## src/rtl/lfsr_hex_display.sv

```systemverilog
// Fibonacci LFSR with auto/manual stepping and a registered
// active-low seven-segment hex display driver.
module lfsr_hex_display #(
    parameter int               WIDTH    = 8,
    parameter int               DIGITS   = WIDTH / 4,
    parameter logic [WIDTH-1:0] TAPS     = WIDTH'('h1D),
    parameter logic [WIDTH-1:0] SEED_RST = WIDTH'(1),
    parameter int               DIV      = 4
) (
    input  logic                  clk,
    input  logic                  rst,
    input  logic                  auto,
    input  logic                  step,
    input  logic                  freeze,
    input  logic                  load,
    input  logic [WIDTH-1:0]      seed,
    input  logic [DIGITS-1:0]     blank,
    output logic [WIDTH-1:0]      q,
    output logic [7*DIGITS-1:0]   seg
);

    localparam int            CW       = (DIV > 1) ? $clog2(DIV) : 1;
    localparam logic [CW-1:0] CNT_LAST = CW'(DIV - 1);

    logic [WIDTH-1:0]    lfsr_q, lfsr_d;
    logic [CW-1:0]       cnt_q, cnt_d;
    logic                step_d_q, step_d_d;
    logic [7*DIGITS-1:0] seg_q, seg_d;

    logic             step_rise;
    logic             run;
    logic             tick;
    logic             adv;
    logic             fb;
    logic [WIDTH-1:0] shifted;

    function automatic logic [6:0] hex7(input logic [3:0] v);
        logic [6:0] p;
        p = 7'h7F;
        case (v)
            4'h0: p = 7'h40;
            4'h1: p = 7'h79;
            4'h2: p = 7'h24;
            4'h3: p = 7'h30;
            4'h4: p = 7'h19;
            4'h5: p = 7'h12;
            4'h6: p = 7'h02;
            4'h7: p = 7'h78;
            4'h8: p = 7'h00;
            4'h9: p = 7'h10;
            4'hA: p = 7'h08;
            4'hB: p = 7'h03;
            4'hC: p = 7'h46;
            4'hD: p = 7'h21;
            4'hE: p = 7'h06;
            4'hF: p = 7'h0E;
            default: p = 7'h7F;
        endcase
        return p;
    endfunction

    // Advance request: prescaler tick in auto mode, step edge in manual mode.
    always_comb begin
        step_rise = step & ~step_d_q;
        run       = auto & ~freeze;
        tick      = run & (cnt_q == CNT_LAST);
        adv       = ~freeze & (tick | (~auto & step_rise));
        fb        = ^(lfsr_q & TAPS);
        shifted   = {fb, lfsr_q[WIDTH-1:1]};
    end

    // Next state: load beats advance; an all-zero state escapes to 1.
    always_comb begin
        step_d_d = step;
        cnt_d    = cnt_q;
        lfsr_d   = lfsr_q;
        if (load) begin
            lfsr_d = seed;
            cnt_d  = '0;
        end else begin
            if (adv) begin
                lfsr_d = (lfsr_q == '0) ? WIDTH'(1) : shifted;
            end
            if (run) begin
                cnt_d = (cnt_q == CNT_LAST) ? '0 : cnt_q + CW'(1);
            end
        end
    end

    // Per-digit decode of the current state, with blanking.
    always_comb begin
        seg_d = '1;
        for (int k = 0; k < DIGITS; k++) begin
            seg_d[7*k +: 7] = blank[k] ? 7'h7F : hex7(lfsr_q[4*k +: 4]);
        end
    end

    // State registers; reset shows the seed with a dark display.
    always_ff @(posedge clk or negedge rst) begin
        if (!rst) begin
            lfsr_q   <= SEED_RST;
            cnt_q    <= '0;
            step_d_q <= 1'b0;
            seg_q    <= '1;
        end else begin
            lfsr_q   <= lfsr_d;
            cnt_q    <= cnt_d;
            step_d_q <= step_d_d;
            seg_q    <= seg_d;
        end
    end

    assign q   = lfsr_q;
    assign seg = seg_q;

endmodule

```

## config.mk

```make
export PLATFORM = asap7
export DESIGN_NAME = lfsr_hex_display
export DESIGN_NICKNAME = d
export VERILOG_FILES = /design/src/rtl/lfsr_hex_display.sv
export SDC_FILE = /design/constraint.sdc
export NUM_CORES = 1
export LEC_CHECK = 0
export ABC_AREA = 1
export BUFFER_PORTS_ARGS = -buffer_cell BUFx4_ASAP7_75t_R
export CAP_MARGIN = 20
export CELL_PAD_IN_SITES_DETAIL_PLACEMENT = 1
export CELL_PAD_IN_SITES_GLOBAL_PLACEMENT = 2
export CORE_MARGIN = 2
export CORE_UTILIZATION = 30
export CORNER = WC
export DETAILED_ROUTE_END_ITERATION = 7
export HOLD_SLACK_MARGIN = 2.0
export PLACE_DENSITY_LB_ADDON = 0.1
export SKIP_LAST_GASP = 1
export SLEW_MARGIN = 20
export SYNTH_ARGS = -nofsm -noshare
export SYNTH_HDL_FRONTEND = slang
export SYNTH_SLANG_ARGS = --single-unit
```

## constraint.sdc

```tcl
# times in ps, capacitances in fF
create_clock -name clk -period 330 [get_ports clk]
set_input_delay 66 -clock clk [delete_from_list [all_inputs] [get_ports clk]]
set_output_delay 66 -clock clk [all_outputs]
set_load 5 [all_outputs]
```

# ---- Yosys cells after proc, flatten, opt, wreduce, memory -nomap -nowiden
# Memories as Yosys holds them, arrays and structs flattened.
# Cells that the tools add are included.
# Widths: inputs -> output; s select.
dict set report word_totals {
  ff_bits 25
  output_inout_bits 22
  wordCells 29
  rom_bits 224
  input_bits 16
  memories 2
}
# name words word_bits rd rd_clocked_by_memory_dff write_ports line
set mem_list {}
lappend mem_list {{(name not given)} 16 7 1 0 0 40} ;# case (v)
lappend mem_list {{(name not given)} 16 7 1 0 0 40}
dict set report op_classes {
  muxes 8
  n_eq_ne 1
  bitwise_logic 9
  n_reduce_logical 4
  add_sub_neg 1
}
# operator count
set op_table {}
lappend op_table {{$mux 8} 3}
lappend op_table {{$mux 7} 2}
lappend op_table {{$logic_not 8->1} 1}
lappend op_table {{$reduce_xor 8->1} 1}
lappend op_table {{$mux 2} 3}
lappend op_table {{$and 1x1->1} 5}
lappend op_table {{$reduce_bool 2->1} 2}
lappend op_table {{$not 1->1} 3}
lappend op_table {{$add 2x1->2 const B} 1}
lappend op_table {{$eq 2x2->1 const B} 1}
lappend op_table {{$or 1x1->1} 1}

# ---- Depth between registers and ports, before layout
# Gate-level depths: netlist of run 1.
dict set report logic_depth {
  depth_word 7
  mapped_depth 7
  ltp_nobuf 6
}

# ---- Worst setup path before layout of run 1
# OpenSTA, ideal clock, no wires.
dict set report synth_path {
  kind {register to register}
  start {register lfsr_q[1], in the netlist q[1]}
  end {register seg_q[1], in the netlist seg[1]}
  path_stages_with_launch 6
  path_buffers 0
  t_required_ps 294.7
  setup_ps 35.3
  slack_ps 6.5
  synth_period_minus_slack_ps 323.5
  arrival_ps 288.1
  path_cell_list {DFFASRHQNx1 -> INVx3 -> NAND2x1 -> NAND3x1 -> OA21x2 -> NAND2x2}
}
dict set report synth_between {
  elab_chain_cells 2
}
# element line
set synth_lines {}
lappend synth_lines {{from (decl)} 25} ;# logic [WIDTH-1:0] lfsr_q, lfsr_d;
lappend synth_lines {{from (signal assigned)} 106} ;# lfsr_q <= lfsr_d;
lappend synth_lines {{$mem_v2 16x7} --}
lappend synth_lines {{$mux 7} 94} ;# seg_d[7*k +: 7] = blank[k] ? 7'h7F : hex7(lfsr_q[4*k +: 4]);
lappend synth_lines {{via seg_d[1]} 28} ;# logic [7*DIGITS-1:0] seg_q, seg_d;
lappend synth_lines {{to (signal assigned)} 109} ;# seg_q <= seg_d;
lappend synth_lines {{to (decl)} 28}
# The timed path passes the listed nets, and every way through them passes these cells.
# A chain may end at the register's enable or synchronous reset.

# ---- Worst setup path in the final report of run 1
dict set report layout_path {
  start {register lfsr_q[4], in the netlist q[4]}
  end {output port q[4]}
}
# element line
set layout_rtl {}
lappend layout_rtl {{to (decl)} 18} ;# output logic [WIDTH-1:0] q,
# No word-level cell between the ends.

==> run metrics, run 1 <==
first-pass GRT wire length 907 um; H-tree levels 1; Core Region 80.8 sq um; r2r worst-path depth 5; Reg clk slew, reported paths 66 ps; Diodes inserted 0; largest net degree at the start of global routing 26; Setup violations, final 0; post-DP HPWL 416 um; vias per cell 5.16; post-synth cell types 27; Worst setup EP type output port; Hold Fails Final Rpt 0; io pins 38; Tot Pwr 0.000252 W; fin util 43.9%; worst setup path start q[4]; PwrDens 7080 nW/um^2; Setup Skew 6.52 ps; die height 13.2 um; drt first-iter violations 31; total number of vias 1,817; Initial Util 31.2%; overall routing resource usage 3.93%; Req. time, crit path 264 ps; clock sinks 25; grt total ovfl 0; dpl cells 322; Clock Tree Buf Depth 2; FF-to-FF setup slack 6 ps; Placer Congestion 0.548; crit path capture q[4]; crit path DAT 263 ps; floorplan row count 33; dpl ws 10.5 ps; Post-Route WL 547 um; Final WS setup 1.15 ps; Slew Viols, Final 0; Post-Layout Cell Count 352; Mapped Area 25.2 sq um; share of flip-flops with an asynchronous set or reset 100%; commonest non-fill, non-tap cell in the layout BUFx2; P_leak 344 nW; final worst path period share 99.7%; most frequent cells in the layout BUFx2, BUFx4, DFFASRHQNx1, TIEHIx1, INVx1; Fill cells 561; highest net fanout along the worst path 2; fmax 3.04 GHz; MaxCap Viol Count 0; Synth Register Bits 25; CTS tree done; Worst VDD drop 1.60 mV; CTS Root Cell BUFx2; Mapped Avg Cell Area 0.135 sq um; Synth-to-Final Area Change 41.0%; wire per inst 1.55 um; port bufs 37; NumNets Final 303; Syn Inst Count 186; Die Area 173 sq um; Pre-antenna DRT Iters 2; CTS Buf Count 3; vias in the first global route 1,820; outcome finished, final reports clean; worst r2r dst seg[8]; DIE WIDTH 13.2 um; share of cells above drive strength 1 42.0%; RSZ-0062 raised after global routing true; Critical Path Start Type flip-flop; DRC Markers 0; register area share after synthesis 37.6%; class of the worst hold path input port to asynchronous set/reset pin; reg2reg start q[6]; Main synth FF type DFFASRHQNx1; Worst-Margin Slew 114 ps; Rel. slew slack 64.3%; number of nets with antenna violations after routing 0; Worst-Skew Late Latency 74 ps; fin crit period 329 ps; kind of critical path flip-flop to output port; Syn. warnings 1
## where the power goes
part	switching, W	internal [W]	leakage [nW]
combinational	0.0000776	0.0000667	277
clock	0.0000212	0.00000966	3.77
sequential	0.00000471	0.0000714	63.0
## per-stage QoR
| step | cell area, sq um | TNS (ps) | hold slack (ps) |
|---|---|---|---|
| floorplan | 26.2 | 0 | 23.2 |
| global placement | 32.2 | 0 | 87.1 |
| detailed placement | 32.2 | 0 | 87.2 |
| CTS | 34.8 | -10.1 | 17.8 |
| global route | 35.5 | -42.6 | 13.6 |
| finish | 35.5 | 0 | 18.5 |
## final cells by class
| cell class | count | area [sq um] | share of cell area (%) |
|---|---|---|---|
| Clock buffer | 4 | 0.292 | 0.821 |
| Inverter | 33 | 1.81 | 5.09 |
| Multi-Input combinational cell | 119 | 13.1 | 36.9 |
| Tap cell | 66 | 1.92 | 5.42 |
| Timing Repair Buffer | 80 | 7.83 | 22.0 |
| Tie cell | 25 | 1.09 | 3.08 |
| Sequential cell | 25 | 9.48 | 26.7 |
## per-layer routing
| layer | GRT usage (%) | wire (um) | part of all wire (%) |
|---|---|---|---|
| M7 | 0 | 0 | 0 |
| M6 | 0 | 0 | 0 |
| M5 | 1.15 | 17 | 3.1 |
| M4 | 1.80 | 39 | 7.1 |
| M3 | 7.58 | 255 | 47 |
| M2 | 8.63 | 234 | 43 |
## cells by family (layout without fill, tap and decap cells)
| family | Yosys count | after routing | share of synthesized area, % |
|---|---|---|---|
| flip-flops | 25 | 25 | 37.6 |
| other | 1 | 25 | 0.174 |
| buffers and inverters | 42 | 117 | 11.6 |
| XOR/XNOR | 4 | 4 | 2.60 |
| AND/OR/NAND/NOR | 62 | 63 | 26.6 |
| AO/OA/AOI/OAI | 52 | 52 | 21.4 |
## registers in the layout (all words and copies together) (netlist names)
name / cells
q: 8
seg: 14
cnt_q: 2
step_d_q: 1
## Yosys cell counts, types with 2 or more instances
| library cell | number | area share (%) |
|---|---|---|
| OR3x1 | 3 | 1.0 |
| OA21x2 | 6 | 2.4 |
| DFFASRHQNx1 | 25 | 38 |
| BUFx4f | 5 | 2.3 |
| NAND3x1 | 8 | 5.1 |
| NOR2x1 | 14 | 4.9 |
| AND2x2 | 2 | 0.69 |
| AOI21x1 | 8 | 3.7 |
| NAND2x2 | 8 | 4.6 |
| INVx2 | 4 | 0.93 |
| BUFx6f | 4 | 2.3 |
| INVx3 | 2 | 0.58 |
| XOR2x2 | 3 | 1.9 |
| AO21x2 | 2 | 0.81 |
| INVx1 | 23 | 4.0 |
| OAI21x1 | 13 | 6.0 |
| AND3x1 | 2 | 0.69 |
| NAND2x1 | 23 | 8.0 |
| AO21x1 | 21 | 7.3 |
| INVx4 | 3 | 1.0 |
## timing repair
item	4_1_cts	5_1_grt
hold buffers	2	0
gates cloned	0	1
pin swaps	0	5
setup endpoints to repair	8	17
setup buffers	21	3
resized for setup	15	16
hold endpoints to repair	11	0
## worst min path at each step
stage	slack, ps	endpoint
2_1_floorplan	23	q[0]
3_3_place_gp	87	step_d_q
3_5_place_dp	87	step_d_q
4_1_cts	18	step_d_q
5_1_grt	14	step_d_q
6_report	19	q[1]
## critical path: stages (launching register included)
cell,delay (ps)
DFFASRHQNx1,112
BUFx6f,39
INVx6,13
BUFx12f,23
Note: power is estimated with default switching activity, not from simulation.
==> run 2, diff against run 1 <==
--- a/config.mk
+++ b/config.mk
@@ -5,7 +5,6 @@
 export SDC_FILE = /design/constraint.sdc
 export NUM_CORES = 1
 export LEC_CHECK = 0
-export ABC_AREA = 1
 export BUFFER_PORTS_ARGS = -buffer_cell BUFx4_ASAP7_75t_R
 export CAP_MARGIN = 20
 export CELL_PAD_IN_SITES_DETAIL_PLACEMENT = 1
==> run 2 against run 1 <==
Setup slack improved by 4.5 ps; die area decreased by 7.6%; count of clock-buffer cells in the layout unchanged; via count decreased by 6.9%; wire length decreased by 9.7%; non-clock buffer count decreased by 13; clock power decreased by 3%; total power decreased by 25%; first-iteration DRC count decreased by 23%; area after synthesis decreased by 11%; largest power group unchanged.
==> run metrics, run 2 <==
outcome finished, final reports clean; Psw 0.0000678 W; Pre-antenna DRT Iters 3; crit path DAT 258 ps; share of flip-flops with an asynchronous set or reset 100%; Setup Skew 9.25 ps; first-pass GRT wire length 825 um; worst r2r dst q[7]; Synth top area share 42.2%; die height 12.7 um; fmax 3.08 GHz; kind of critical path flip-flop to output port; PwrDens 6070 nW/um^2; total number of vias 1,691; share of cells above drive strength 1 43.2%; final worst path period share 98.3%; CTS Buf Count 3; fin crit period 324 ps; Comb pwr share 46.2%; most instantiated cells after synthesis INVx1, DFFASRHQNx1, AO21x1, AND2x2, AND3x1; drt first-iter violations 24; Fill cells 471; Syn. warnings 1; FF-to-FF setup slack 9 ps; wire per inst 1.58 um; port bufs 37; crit path capture q[6]; Worst VDD drop 1.30 mV; clock share of power 15.9%; internal power 0.000120 W; Worst-Skew Late Latency 75 ps; Reg power frac 37.9%; Clock Tree Buf Depth 2; Req. time, crit path 264 ps; register area share after synthesis 42.2%; fin util 43.2%; commonest non-fill, non-tap cell in the layout BUFx4; io pins 38; Mapped Area 22.5 sq um; Hold Fails Final Rpt 0; DRC Markers 0; Die Area 160 sq um; highest net fanout along the worst path 3; most common cell in the synthesized netlist INVx1; Setup violations, final 0; Worst setup EP type output port; reg2reg start q[2]; worst setup path start q[6]; DIE WIDTH 12.7 um; overall routing resource usage 3.83%; Main synth FF type DFFASRHQNx1; H-tree levels 1; Critical Path Start Type flip-flop; most frequent cells in the layout BUFx4, INVx1, BUFx2, DFFASRHQNx1, TIEHIx1; Post-Route WL 494 um; max reg flops 14; MaxCap Viol Count 0; Sw Share 36.0%; grt total ovfl 0; vias in the first global route 1,752; CTS Root Cell BUFx2; Worst-Margin Slew 111 ps; area leader, netlist DFFASRHQNx1; CTS tree done; r2r worst-path depth 4; Synth Register Bits 25; Rel. slew slack 65.3%; Final TNS setup 0 ps; Initial Util 31.3%; Core Region 71.9 sq um; number of nets with antenna violations after routing 0; post-DP HPWL 394 um; RSZ-0062 raised after global routing true; class of the worst hold path input port to asynchronous set/reset pin; Diodes inserted 0; Synth-to-Final Area Change 38.2%; Mapped Avg Cell Area 0.135 sq um; largest net degree at the start of global routing 26; Slew Viols, Final 0; NumNets Final 267; Placer Congestion 0.515; P_leak 293 nW; clock sinks 25; Syn Inst Count 166; Reg clk slew, reported paths 61 ps; vias per cell 5.42; floorplan row count 31; Area contributors post-synth DFFASRHQNx1, AO21x1, AND2x2; post-synth cell types 30
[run 2: worst min path at each step]
stage                     start  slack, ps  depth (start not counted)        to
final                       rst         18                          2  cnt_q[0]
after CTS                   rst         17                          2  cnt_q[1]
after detailed placement   step         86                          1  step_d_q
after global routing        rst         14                          2  step_d_q
after global placement     step         86                          1  step_d_q
after floorplan             rst         23                          0      q[0]
[run 2: cell type report]
type | instances | area (sq um) | area share, %
tap | 62 | 1.81 | 5.82
inverter | 36 | 1.75 | 5.64
timing repair buffer | 67 | 6.31 | 20.3
clock buffer | 4 | 0.292 | 0.939
multi-input combinational | 93 | 10.3 | 33.2
tie | 25 | 1.09 | 3.52
sequential | 25 | 9.48 | 30.5
[run 2: cell families (layout without fill, tap and decap cells)]
logic type | count (synthesis) | count (layout) | synth area share (%)
buf+inv | 47 | 107 | 11.7
xor+xnor | 5 | 5 | 3.57
fa+ha+maj | 1 | 1 | 0.584
simple gates | 46 | 46 | 18.6
flops | 25 | 25 | 42.2
other cells | 1 | 25 | 0.195
compound gates | 41 | 41 | 23.2
[run 2: what timing repair did]
action                                  CTS  global route
gates resized for setup                   5            13
endpoints found under the hold margin    11             0
endpoints found under the setup margin    8            12
hold buffers                              2             0
setup buffers                            15             2
pin swaps                                 0             1
[run 2: per-layer routing]
layer	part of all wire, %	vias up	wire length, um	global-route usage [%]
M7	0	-	0	0
M6	0	0	0	0
M5	3.2	0	16	1.13
M4	7.3	21	36	1.54
M3	52	57	258	8.39
M2	37	915	182	7.40
M1	-	698	-	-
[run 2: power groups by stage]
stage,clock (W),combinational (W),sequential [W]
5_1_grt,0.0000330,0.0000920,0.0000719
3_5_place_dp,0,0.0000791,0.0000753
2_1_floorplan,0,0.0000577,0.0000726
3_3_place_gp,0,0.0000784,0.0000751
6_report,0.0000299,0.0000872,0.0000714
4_1_cts,0.0000310,0.0000866,0.0000715
[run 2: worst max-delay path, cell delays in order (launching register included)]
cell and delay [ps]:
DFFASRHQNx1 105, BUFx3 40, INVx4 13, BUFx6f 27
[run 2: per-stage QoR]
step           hold WS (ps)  cell area (sq um)  power, W  std cells  worst slack, ps
2_1_floorplan          23.2               23.5  0.000130        190             3.65
3_3_place_gp           85.9               29.2  0.000154        290             13.4
3_5_place_dp           86.2               29.2  0.000154        290             12.6
4_1_cts                17.2               30.8  0.000189        311            -18.1
5_1_grt                13.9               31.0  0.000197        312            -7.12
6_report               18.4               31.0  0.000189        312             5.68
==> run 3, diff against run 2 <==
--- a/config.mk
+++ b/config.mk
@@ -14,7 +14,7 @@
 export CORNER = WC
 export DETAILED_ROUTE_END_ITERATION = 7
 export HOLD_SLACK_MARGIN = 2.0
-export PLACE_DENSITY_LB_ADDON = 0.1
+export PLACE_DENSITY = 0.71
 export SKIP_LAST_GASP = 1
 export SLEW_MARGIN = 20
 export SYNTH_ARGS = -nofsm -noshare
==> run 3 against run 2 <==
Critical path type unchanged; sequential share of layout area shrank 1.1 points; count of clock-buffer cells in the layout unchanged; the run now ends with setup timing unresolved; utilization rose by 1.6 points; critical path depth unchanged; global-route usage is essentially flat; hold slack got worse by 2.7 ps; combinational power is 6.9% higher; wire length rose by 3.0%; final area increased by 3.7%.
==> run metrics, run 3 (synthesis results as in run 2) <==
largest net degree at the start of global routing 26; grt total ovfl 0; io pins 38; Reg power frac 35.1%; dpl ws 3.17 ps; Clock Tree Buf Depth 2; Worst-Margin Slew 111 ps; Worst VDD drop 1.52 mV; DRC Markers 0; crit path DAT 271 ps; P_leak 315 nW; max reg flops 14; NumNets Final 273; Post-Route WL 509 um; final worst path period share 102%; CTS tree done; CTS Root Cell BUFx2; Reg clk slew, reported paths 68 ps; Psw 0.0000707 W; Req. time, crit path 264 ps; busiest layer in global routing M2; port bufs 37; vias in the first global route 1,672; Core Region 71.9 sq um; Final WS setup -7.08 ps; highest net fanout along the worst path 5; Slowest cell on crit path DFFASRHQNx1; commonest non-fill, non-tap cell in the layout BUFx4; class of the worst hold path input port to flip-flop; fin crit period 337 ps; Pre-antenna DRT Iters 2; FF-to-FF setup slack -6 ps; H-tree levels 1; floorplan row count 31; most frequent cells in the layout BUFx4, BUFx2, INVx1, DFFASRHQNx1, TIEHIx1; Worst path max stage delay 108 ps; dpl cells 292; overall routing resource usage 3.87%; kind of critical path flip-flop to output port; M3 GRT Util 7.85%; first-pass GRT wire length 827 um; clock share of power 19.0%; Comb pwr share 45.9%; Diodes inserted 0; hold slack 15.7 ps; clock sinks 25; Worst-Skew Late Latency 76 ps; drt first-iter violations 51; CTS Buf Count 3; Critical Path Start Type flip-flop; total number of vias 1,704; vias per cell 5.36; Slew Viols, Final 0; number of nets with antenna violations after routing 0; Worst setup EP type output port; Setup violations, final 3; M2 GRT Util 8.08%; PwrDens 6310 nW/um^2; M4 GRT Util 1.81%; Setup Skew 8.48 ps; failing checks setup timing; fin util 44.8%; internal power 0.000132 W; Synth-to-Final Area Change 43.2%; Initial Util 31.3%; RSZ-0062 raised after global routing true; MaxCap Viol Count 0; DIE WIDTH 12.7 um; share of cells above drive strength 1 45.3%; post-DP HPWL 387 um; fmax 2.97 GHz; Placer Congestion 0.526; Post-Layout Cell Count 318; wire per inst 1.60 um; Hold Fails Final Rpt 0; Rel. slew slack 65.4%; Die Area 160 sq um; outcome finished, violations left; Sw Share 34.8%; die height 12.7 um; critical-path cell list BUFx3 > INVx4 > BUFx6f
run 3: changes by cell type in the layout (fill, tap and decap cells not counted), sizes merged:
cell,change
BUF,+6
run 3: power groups by stage:
stage | Sequential, W | Combinational, W | Clock (W)
6_report | 0.0000713 | 0.0000932 | 0.0000387
5_1_grt | 0.0000717 | 0.0000979 | 0.0000408
4_1_cts | 0.0000714 | 0.0000906 | 0.0000394
3_5_place_dp | 0.0000740 | 0.0000817 | 0
3_3_place_gp | 0.0000739 | 0.0000816 | 0
2_1_floorplan | 0.0000726 | 0.0000577 | 0
run 3: cell type report:
type | count | area [sq um]
Sequential cell | 25 | 9.48
Clock buffer | 4 | 0.423
Multi-Input combinational cell | 93 | 10.4
Tie cell | 25 | 1.09
Inverter | 36 | 1.84
Fill cell | 477 | 39.7
Timing Repair Buffer | 73 | 7.16
Tap cell | 62 | 1.81
run 3: final timing paths:
check,endpoint,from,cells after the start
worst max-delay path,q[6],q[6],3
worst min-delay path,step_d_q,step,2
worst max register to register,seg[7],q[4],6
worst min register to register,cnt_q[1],cnt_q[1],2
max in group asynchronous,q[0],rst,2
min in group asynchronous,q[4],rst,2
run 3: worst max-delay path: cells and delay by family, from the launching register on:
kind	cells	cell delay (ps)
DFF	1	108
buffers and inverters	3	85
run 3: metal layers:
metal	share of wire (%)	vias to the layer above	wire length (um)
M2	39	908	201
M6	0	0	0
M5	2.8	0	14
M1	-	710	-
M7	0	-	0
M3	49	70	248
M4	8.8	16	45
run 3: per-stage QoR:
stage / power (W) / TNS (ps) / area [sq um]
2_1_floorplan: 0.000130 / 0 / 23.5
3_3_place_gp: 0.000155 / 0 / 29.4
3_5_place_dp: 0.000156 / 0 / 29.4
4_1_cts: 0.000201 / -53.0 / 31.6
5_1_grt: 0.000210 / -55.5 / 32.2
6_report: 0.000203 / -16.7 / 32.2
run 3: what timing repair did:
action,4_1_cts,5_1_grt
hold endpoints to repair,11,0
setup buffers,16,5
hold buffers,2,0
resized for setup,18,15
pin swaps,0,4
endpoints found under the setup margin,12,16
